$ cat config.mk
export PLATFORM = ihp-sg13g2
export DESIGN_NAME = fetch_unit
export DESIGN_NICKNAME = d
export VERILOG_FILES = /design/src/rtl/fetch_pkg.sv /design/src/rtl/fetch_fifo.sv /design/src/rtl/fetch_unit.sv
export SDC_FILE = /design/constraint.sdc
export NUM_CORES = 1
export LEC_CHECK = 0
export BUFFER_PORTS_ARGS = -buffer_cell sg13g2_buf_1
export CAP_MARGIN = 20
export CELL_PAD_IN_SITES_DETAIL_PLACEMENT = 1
export CELL_PAD_IN_SITES_GLOBAL_PLACEMENT = 2
export CORE_MARGIN = 25
export CORE_UTILIZATION = 35
export DETAILED_ROUTE_END_ITERATION = 8
export PLACE_DENSITY_LB_ADDON = 0.12
export SLEW_MARGIN = 25
export SYNTH_ARGS = -nofsm -noshare
export SYNTH_HDL_FRONTEND = slang
export SYNTH_SLANG_ARGS = --single-unit
$ cat constraint.sdc
create_clock -name clk -period 5.5 [get_ports clk]
set_clock_uncertainty 0.15 [all_clocks]
set_input_delay 0.275 -clock clk [delete_from_list [all_inputs] [get_ports clk]]
set_output_delay 0.275 -clock clk [all_outputs]
set_load 0.01 [all_outputs]
$ cat src/rtl/fetch_pkg.sv
`default_nettype none
// ============================================================================
// Module : fetch_pkg
// Brief  : Shared types and constants for the LEGv8 fetch front end.
// Rev    : 1.0
// ============================================================================
package fetch_pkg;

  localparam int INSTR_W    = 32;
  localparam int OP_W       = 11;
  localparam int PC_INC     = 4;
  localparam int FIFO_DEPTH = 2;
  localparam int ENTRY_PC_W = 64;

  typedef enum logic [1:0] {
    REQ  = 2'd0,
    WAIT = 2'd1,
    DROP = 2'd2
  } fetch_state_t;

  typedef struct packed {
    logic [INSTR_W-1:0]    instr;
    logic [ENTRY_PC_W-1:0] pc;
  } fetch_entry_t;

  function automatic logic [OP_W-1:0] op_field(input logic [INSTR_W-1:0] i_word);
    return i_word[31:21];
  endfunction

endpackage
`default_nettype wire

$ cat src/rtl/fetch_fifo.sv
`default_nettype none
// ============================================================================
// Module : fetch_fifo
// Brief  : Two-entry registered FIFO of fetched {instr, pc}; head is zero when empty.
// Rev    : 1.0
// ============================================================================
module fetch_fifo
  import fetch_pkg::*;
(
  input  logic         clk,
  input  logic         rst,
  input  logic         i_push,
  input  fetch_entry_t i_push_entry,
  input  logic         i_pop,
  input  logic         i_flush,
  output logic [1:0]   o_count,
  output fetch_entry_t o_head
);

  fetch_entry_t r_mem [FIFO_DEPTH];
  logic         r_rd_ptr;
  logic         r_wr_ptr;
  logic [1:0]   r_count;
  logic         w_push;
  logic         w_pop;

  assign w_pop  = i_pop && (r_count != 2'd0);
  assign w_push = i_push && ((r_count != 2'(FIFO_DEPTH)) || w_pop);

  always_ff @(posedge clk or posedge rst) begin
    if (rst) begin
      r_rd_ptr <= 1'b0;
      r_wr_ptr <= 1'b0;
      r_count  <= 2'd0;
    end else if (i_flush) begin
      r_rd_ptr <= 1'b0;
      r_wr_ptr <= 1'b0;
      r_count  <= 2'd0;
    end else begin
      if (w_push) r_wr_ptr <= ~r_wr_ptr;
      if (w_pop)  r_rd_ptr <= ~r_rd_ptr;
      case ({w_push, w_pop})
        2'b10:   r_count <= r_count + 2'd1;
        2'b01:   r_count <= r_count - 2'd1;
        default: r_count <= r_count;
      endcase
    end
  end

  always_ff @(posedge clk or posedge rst) begin
    if (rst) begin
      r_mem[0] <= '0;
      r_mem[1] <= '0;
    end else if (w_push && !i_flush) begin
      r_mem[r_wr_ptr] <= i_push_entry;
    end
  end

  assign o_count = r_count;
  assign o_head  = (r_count != 2'd0) ? r_mem[r_rd_ptr] : '0;

endmodule
`default_nettype wire

$ cat src/rtl/fetch_unit.sv
`default_nettype none
// ============================================================================
// Module : fetch_unit
// Brief  : LEGv8 instruction fetch: PC, imem valid/ready requests, 2-entry buffer.
// Config : FETCH_PERF_CNT_EN adds fetch_cnt / flush_cnt performance outputs.
// Rev    : 1.0
// ============================================================================
module fetch_unit
  import fetch_pkg::*;
#(
  parameter int unsigned  N        = 64,
  parameter logic [N-1:0] RESET_PC = '0
) (
  input  logic               clk,
  input  logic               reset,
  output logic               imem_req_valid,
  output logic [N-1:0]       imem_req_addr,
  input  logic               imem_req_ready,
  input  logic               imem_rsp_valid,
  input  logic [INSTR_W-1:0] imem_rsp_data,
  input  logic               redirect_valid,
  input  logic [N-1:0]       redirect_pc,
  output logic               instr_valid,
  output logic [INSTR_W-1:0] instr,
  output logic [N-1:0]       instr_pc,
  input  logic               instr_ready,
  output logic [OP_W-1:0]    Op
`ifdef FETCH_PERF_CNT_EN
  ,
  output logic [31:0]        fetch_cnt,
  output logic [31:0]        flush_cnt
`endif
);

  fetch_state_t r_state;
  fetch_state_t w_state_nxt;
  logic [N-1:0] r_pc;
  logic [N-1:0] r_req_addr;
  logic         r_run;
  logic         w_accept;
  logic         w_push;
  logic         w_pop;
  logic         w_discard;
  logic [1:0]   w_count;
  fetch_entry_t w_head;
  fetch_entry_t w_push_entry;

  always_ff @(posedge clk or posedge reset) begin
    if (reset) r_state <= REQ;
    else       r_state <= w_state_nxt;
  end

  // Redirect suppresses new requests and turns any in-flight response into a discard.
  always_comb begin
    w_state_nxt    = r_state;
    imem_req_valid = 1'b0;
    w_push         = 1'b0;
    w_discard      = 1'b0;
    case (r_state)
      REQ: begin
        imem_req_valid = r_run && (w_count < 2'(FIFO_DEPTH)) && !redirect_valid;
        if (imem_req_valid && imem_req_ready) w_state_nxt = WAIT;
      end
      WAIT: begin
        if (imem_rsp_valid) begin
          w_state_nxt = REQ;
          w_push      = !redirect_valid;
          w_discard   = redirect_valid;
        end else if (redirect_valid) begin
          w_state_nxt = DROP;
        end
      end
      DROP: begin
        if (imem_rsp_valid) begin
          w_state_nxt = REQ;
          w_discard   = 1'b1;
        end
      end
      default: w_state_nxt = REQ;
    endcase
  end

  assign w_accept = imem_req_valid && imem_req_ready;

  // r_run holds requests off for the first cycle after reset release.
  always_ff @(posedge clk or posedge reset) begin
    if (reset) begin
      r_pc       <= RESET_PC;
      r_req_addr <= '0;
      r_run      <= 1'b0;
    end else begin
      r_run <= 1'b1;
      if (redirect_valid) begin
        r_pc <= {redirect_pc[N-1:2], 2'b00};
      end else if (w_accept) begin
        r_pc       <= r_pc + N'(PC_INC);
        r_req_addr <= r_pc;
      end
    end
  end

  assign w_push_entry = '{instr: imem_rsp_data, pc: ENTRY_PC_W'(r_req_addr)};

  fetch_fifo u_fifo (
    .clk          (clk),
    .rst          (reset),
    .i_push       (w_push),
    .i_push_entry (w_push_entry),
    .i_pop        (w_pop),
    .i_flush      (redirect_valid),
    .o_count      (w_count),
    .o_head       (w_head)
  );

  assign imem_req_addr = r_pc;
  assign instr_valid   = (w_count != 2'd0) && !redirect_valid;
  assign w_pop         = instr_valid && instr_ready;
  assign instr         = w_head.instr;
  assign instr_pc      = w_head.pc[N-1:0];
  assign Op            = op_field(w_head.instr);

`ifdef FETCH_PERF_CNT_EN
  logic [31:0] r_fetch_cnt;
  logic [31:0] r_flush_cnt;
  logic [31:0] w_flush_add;

  assign w_flush_add = (redirect_valid ? 32'(w_count) : 32'd0) + (w_discard ? 32'd1 : 32'd0);

  always_ff @(posedge clk or posedge reset) begin
    if (reset) begin
      r_fetch_cnt <= 32'd0;
      r_flush_cnt <= 32'd0;
    end else begin
      if (w_pop) r_fetch_cnt <= r_fetch_cnt + 32'd1;
      r_flush_cnt <= r_flush_cnt + w_flush_add;
    end
  end

  assign fetch_cnt = r_fetch_cnt;
  assign flush_cnt = r_flush_cnt;
`else
  // Performance counters are compiled out in this build.
`endif

endmodule
`default_nettype wire
==> results of run 1 <==
stage by stage:
step	area, sq um	utilization [%]	worst slack (ns)	total power, mW	std cells
2_1_floorplan	28400	-	2.15	4.25	1496
3_3_place_gp	30400	38.3	2.69	4.41	1799
3_5_place_dp	30400	38.3	2.68	4.43	1799
4_1_cts	32800	41.4	2.67	6.45	1863
5_1_grt	32800	41.4	2.37	6.63	1864
6_report	32800	41.4	2.75	6.41	1864
tightest hold or removal path: cells and delay by family:
family                 cells  cell delay (ns)
buffers and inverters      1             0.06
and+or+nand+nor            2             0.10
cells by family (layout without fill, tap and decap cells):
group	Yosys count	after routing	synth area share (%)
AND/OR/NAND/NOR	522	522	16.6
flip-flops	319	319	55.2
AO/OA/AOI/OAI	234	234	7.98
multiplexers	234	234	15.0
buffers and inverters	176	544	4.92
XOR/XNOR	6	6	0.307
other	2	5	0.0512
layer usage:
metal   up-vias  track usage, %  share of wire (%)  routed length [um]
Metal1     6159               -                  -                   -
Metal2     5656            19.0                 51               36100
Metal3       61            14.1                 48               34000
Metal4        0          0.0606               0.79                 560
Metal5        -               0                  0                   0
synth_stat cells (all sizes together):
cell / n / share of area (%)
a221oi: 1 / 0.051
nand3: 44 / 1.4
nor2b: 17 / 0.54
and4: 4 / 0.20
nand2: 182 / 4.7
a21o: 20 / 0.90
nor3: 11 / 0.35
nor2: 43 / 1.1
nand2b: 106 / 3.4
or2: 1 / 0.032
xor2: 2 / 0.10
mux2: 234 / 15
buf: 140 / 4.2
nand3b: 6 / 0.27
nand4: 33 / 1.3
tielo: 1 / 0.026
nor4: 19 / 0.96
and3: 9 / 0.40
o21ai: 73 / 2.3
or4: 18 / 0.92
dfrbpq: 319 / 55
a21oi: 106 / 3.4
or3: 10 / 0.45
xnor2: 4 / 0.20
a22oi: 34 / 1.3
tiehi: 1 / 0.026
and2: 19 / 0.61
inv: 36 / 0.69
flip-flops by register name, summed over array words and instances (netlist names):
register         count
u_fifo.r_mem       188
imem_req_addr       62
r_req_addr          62
r_state              2
u_fifo.r_wr_ptr      1
r_run                1
u_fifo.r_rd_ptr      1
u_fifo.o_count       2
worst paths after layout:
kind	from	to	slack (ns)	depth (start not counted)
max	imem_req_addr[16]	imem_req_addr[61]	2.75	5
min	redirect_pc[33]	imem_req_addr[33]	0.05	3
max reg2reg	imem_req_addr[16]	imem_req_addr[61]	2.75	5
min reg2reg	r_req_addr[38]	r_req_addr[38]	0.15	2
max in group asynchronous	reset	r_req_addr[20]	3.76	7
min in group asynchronous	reset	u_fifo.r_mem[73]	0.10	2
area by class of cell:
type	instances	area [sq um]	share of cell area (%)
Inverter	36	198	0.602
Multi-Input combinational cell	996	11300	34.4
Sequential cell	319	15600	47.6
Timing Repair Buffer	458	3460	10.5
Clock inverter	1	5.44	0.0166
Tie cell	5	36.3	0.110
Clock buffer	49	2220	6.77
what timing repair did:
| action | 4_1_cts | 5_1_grt |
|---|---|---|
| endpoints found under the hold margin | 19 | 2 |
| gates resized for setup | 0 | 0 |
| hold buffers | 14 | 1 |
power groups by stage:
stage               Clock [mW]  Sequential, mW  Combinational (mW)
floorplan                    0            3.86               0.388
global placement             0            3.89               0.517
detailed placement           0            3.90               0.531
CTS                       2.03            3.88               0.543
global route              2.12            3.92               0.599
finish                    2.00            3.88               0.534
==> reports/metrics.yaml, run 1 <==
hold_path:
  min_path_type: "in -> reg"
clock_network:
  cts_buffer_depth: 3
  post_cts.repair.setup_buffers: 0
  clock-sinks: 319
  clk_pin_slew_ns: 0.03
  htree_levels: 3
  cts_inserted_buffers: 49
  cts_tree: "done"
  cts_root_buf: "buf_16"
  worstSkewPairLatency_ns: 0.27
cells_and_area:
  syn_to_final_growth_pct: 15.9
  nNetsFinal: 1967
  drive_gt1_share_pct: 3.06
  antenna_cells_inserted: 0
  final_common_cell: "buf_1"
  nFillCells: 5315
  mostFrequentLayoutCells: "buf_1 (443), dfrbpq_1 (319), mux2_1 (234), nand2_1 (182)"
synthesis:
  synth-seq-area-share_pct: 55.2
  syn-cell-area_sq_um: 28300
  syn_avg_cell_area_sq_um: 19.0
  synth-seq-cells: 319
  syn_inst: 1493
  yosysWarnings: 1
  yosysUniqueCellTypes: 33
place:
  dp_hpwl_um: 56000
  portBuffers: 268
  place_congestion: 0.564
setup_path:
  path_cells: "nand4_1 -> nor4_1 -> nand4_1 -> nor4_2 -> mux2_1"
  slowest_stage: "nand4_1"
  path_delay_family: "simple AND/OR/NAND/NOR gates"
  max_stage_delay_ns: 0.79
  cp-end-kind: "flop"
  crit_top_cell: "nand4_1"
  critPathMaxFanout: 8
  start_kind: "flop"
  arrival_ns: 2.75
  critPathKind: "reg -> reg"
  critPathRequiredTime_ns: 5.50
  crit_buf_inv: 0
power:
  p_sw_mw: 1.14
  seq_power_share_pct: 60.5
  power_density_nw_per_um2: 195
  swShare_pct: 17.8
  p_leak_nw: 2940
  p_int_mw: 5.27
  power_frac_clock_pct: 31.2
  peakVddDrop_uv: 1950
  comb_power_share_pct: 8.3
routing:
  detail_route.vias_per_cell: 6.37
  postRouteAntennaNets: 0
  route.detailed.wl_per_inst_um: 37.9
  drtIter0Drc: 420
  drt_pass1_iterations: 4
  totalWireLength_um: 70600
  vias: 11900
  remaining_drc_errors: 0
floorplan:
  coreArea_sq_um: 79400
  start_util_pct: 35.7
  io_pins: 275
  fp.dieH_um: 335
  fp.dieW_um: 335
  die_area_sq_um: 112000
  fp-row-count: 74
  num_tap_cells: 0
global_route:
  grt_use_total_pct: 8.18
  grt_max_degree: 9
  antenna_found_initial: 0
  first_global_vias: 13400
  grt_pass1_wl_um: 105000
  grt_overflow: 0
timing:
  period_minus_slack_ns: 2.75
  max-slew-margin-rel_pct: 70.3
  drv_slew: 0
  final_hold_viol_count: 0
  worst_pin_slew_ns: 0.744
  setup-violations-final: 0
  min_period_over_period_pct: 50.0
  drv_fanout: 0
  rsz0062_at_grt: "no"
  fin_worst_hold_slack_ns: 0.0523
  fmax_mhz: 363
  setup_tns_ns: 0
flow_run:
  drv_cap: 0
run_status:
  status: "complete, no violations"
No activity file was read; power rests on OpenSTA's default activity.
==> inputs of run 2 (changes only) <==
CORE_UTILIZATION = 39   (was 35)
clock period = 2.7 ns   (was 5.5 ns; I/O delays follow)
==> run 2 against run 1 <==
Clock power is 88% higher. Power rose by 100%. Global-route usage is 0.67 points higher. Routed wire length shrank 0.87%. Non-clock buffer count increased by 101. Combinational power up 120%. Hold slack lost 0.0022 ns. First-iteration DRC count up 17%. Setup slack lost 2.3 ns. Sequential power is 100% higher. Critical path type unchanged.
==> reports/metrics.yaml, run 2 (synthesis gave the netlist of run 1 again) <==
run_status:
  status: "complete, no violations"
cells_and_area:
  layout.cells.non_filler: 1965
  regArea_sq_um: 15600
  nFillCells: 4577
  nNetsFinal: 2068
  top_register: "u_fifo.r_mem"
  final_common_cell: "buf_1"
  multi_input_area_sq_um: 11300
  mostFrequentLayoutCells: "buf_1 (440), dfrbpq_1 (319), mux2_1 (234), nand2_1 (182)"
  antenna_cells_inserted: 0
  syn_to_final_growth_pct: 20.7
  drive_gt1_share_pct: 4.07
  largest_reg_flops: 188
routing:
  postRouteAntennaNets: 0
  detail_route.vias_per_cell: 6.22
  drt_pass1_iterations: 4
  route.detailed.wl_per_inst_um: 35.6
  remaining_drc_errors: 0
  drtIter0Drc: 491
  metal2_length_um: 36400
  totalWireLength_um: 70000
  wl_metal3_um: 32700
  vias: 12200
  wl_metal4_um: 929
floorplan:
  start_util_pct: 39.8
  fp.dieW_um: 320
  fp-row-count: 70
  io_pins: 275
  num_tap_cells: 0
  die_area_sq_um: 102000
  fp.dieH_um: 320
  coreArea_sq_um: 71100
timing:
  max-slew-margin-rel_pct: 80.6
  worst_pin_slew_ns: 0.487
  setup-violations-final: 0
  setup_ws_ns: 0.471
  period_minus_slack_ns: 2.23
  drv_slew: 0
  final_hold_viol_count: 0
  drv_fanout: 0
  rsz0062_at_grt: "no"
  min_period_over_period_pct: 82.5
  setup_tns_ns: 0
  fmax_mhz: 449
global_route:
  grt_overflow: 0
  grt_max_degree: 9
  antenna_found_initial: 0
  grt_pass1_wl_um: 105000
  first_global_vias: 13700
  grt_use_total_pct: 8.85
setup_path:
  arrival_ns: 2.27
  r2r-start: "imem_req_addr[13]"
  max_stage_delay_ns: 0.42
  cp-end-kind: "flop"
  critPathMaxFanout: 8
  critPathKind: "reg -> reg"
  path_cells: "nand4_1 -> nor4_1 -> buf_1 -> buf_1 -> nand3_1 -> nor4_1 -> mux2_1"
  rrSetupSlack_ns: 0.47
  r2r-end: "imem_req_addr[40]"
  slowest_stage: "nand4_1"
  critPathRequiredTime_ns: 2.74
  start_kind: "flop"
  worst-r2r-cell-count: 7
power:
  power_density_nw_per_um2: 375
  peakVddDrop_uv: 8170
  p_leak_nw: 2370
clock_network:
  post_cts.repair.setup_buffers: 0
  clk_pin_slew_ns: 0.03
  cts_tree: "done"
  cts_inserted_buffers: 49
  htree_levels: 3
  cts_buffer_depth: 3
  clock-sinks: 319
  worstSkewPairLatency_ns: 0.32
  cts_root_buf: "buf_8"
hold_path:
  hold_path_end: "imem_req_addr[4]"
  min_path_type: "in -> reg"
  min-delay-start: "imem_req_ready"
  hold_depth: 4
place:
  dp_worst_setup_slack_ns: 0.531
  dp_hpwl_um: 54900
  dp.cells: 1819
  portBuffers: 268
  place_congestion: 0.560
flow_run:
  drv_cap: 0
[run 2: cell count changes in the layout (fill, tap and decap cells not counted), sizes merged]
cell,change
buf,+20
dlygate4sd3,+81
[run 2: per-stage QoR]
| stage | hold slack, ns | util, % | area (sq um) | total power [mW] |
|---|---|---|---|---|
| 2_1_floorplan | 0.0377 | - | 28400 | 8.62 |
| 3_3_place_gp | 0.136 | 43.0 | 30600 | 9.00 |
| 3_5_place_dp | 0.140 | 43.0 | 30600 | 9.04 |
| 4_1_cts | 0.0211 | 48.1 | 34200 | 12.9 |
| 5_1_grt | 0.0357 | 48.1 | 34200 | 13.3 |
| 6_report | 0.0501 | 48.1 | 34200 | 12.8 |
[run 2: final cells by class]
cell class / instances / share of cell area [%]
sequential: 319 / 45.7
multi-input combinational: 996 / 33.0
timing repair buffer: 559 / 14.7
clock buffer: 49 / 5.93
inverter: 36 / 0.589
tie: 5 / 0.106
clock inverter: 1 / 0.0159
[run 2: report_power, final]
| group | internal, mW | switching [mW] | total [mW] |
|---|---|---|---|
| combinational | 0.647 | 0.524 | 1.17 |
| sequential | 7.51 | 0.393 | 7.90 |
| clock | 2.39 | 1.38 | 3.77 |
[run 2: critical path, delay by kind of cell (launching register included)]
kind | cells | cell delay (ns)
and+or+nand+nor | 4 | 1.12
muxes | 1 | 0.21
buffers and inverters | 2 | 0.38
DFF | 1 | 0.25
[run 2: worst max-delay path by stage]
stage,from,endpoint,slack [ns],cells after the start
5_1_grt,imem_req_addr[13],imem_req_addr[34],0.31,7
6_report,imem_req_addr[13],imem_req_addr[40],0.47,7
4_1_cts,u_fifo.o_count[1],instr[5],0.46,6
2_1_floorplan,reset,imem_req_addr[10],0.82,1
3_3_place_gp,imem_req_addr[13],imem_req_addr[40],0.52,7
3_5_place_dp,redirect_valid,u_fifo.r_mem[124],0.53,7
[run 2: layer usage]
metal	vias up	track usage (%)	part of all wire, %
Metal5	-	0	0
Metal4	0	0	1.3
Metal3	78	14.8	47
Metal2	5791	21.2	52
Metal1	6357	-	-
[run 2: repair_timing]
action,4_1_cts,5_1_grt
endpoints found under the hold margin,130,0
resized for setup,0,0
hold buffers,96,0
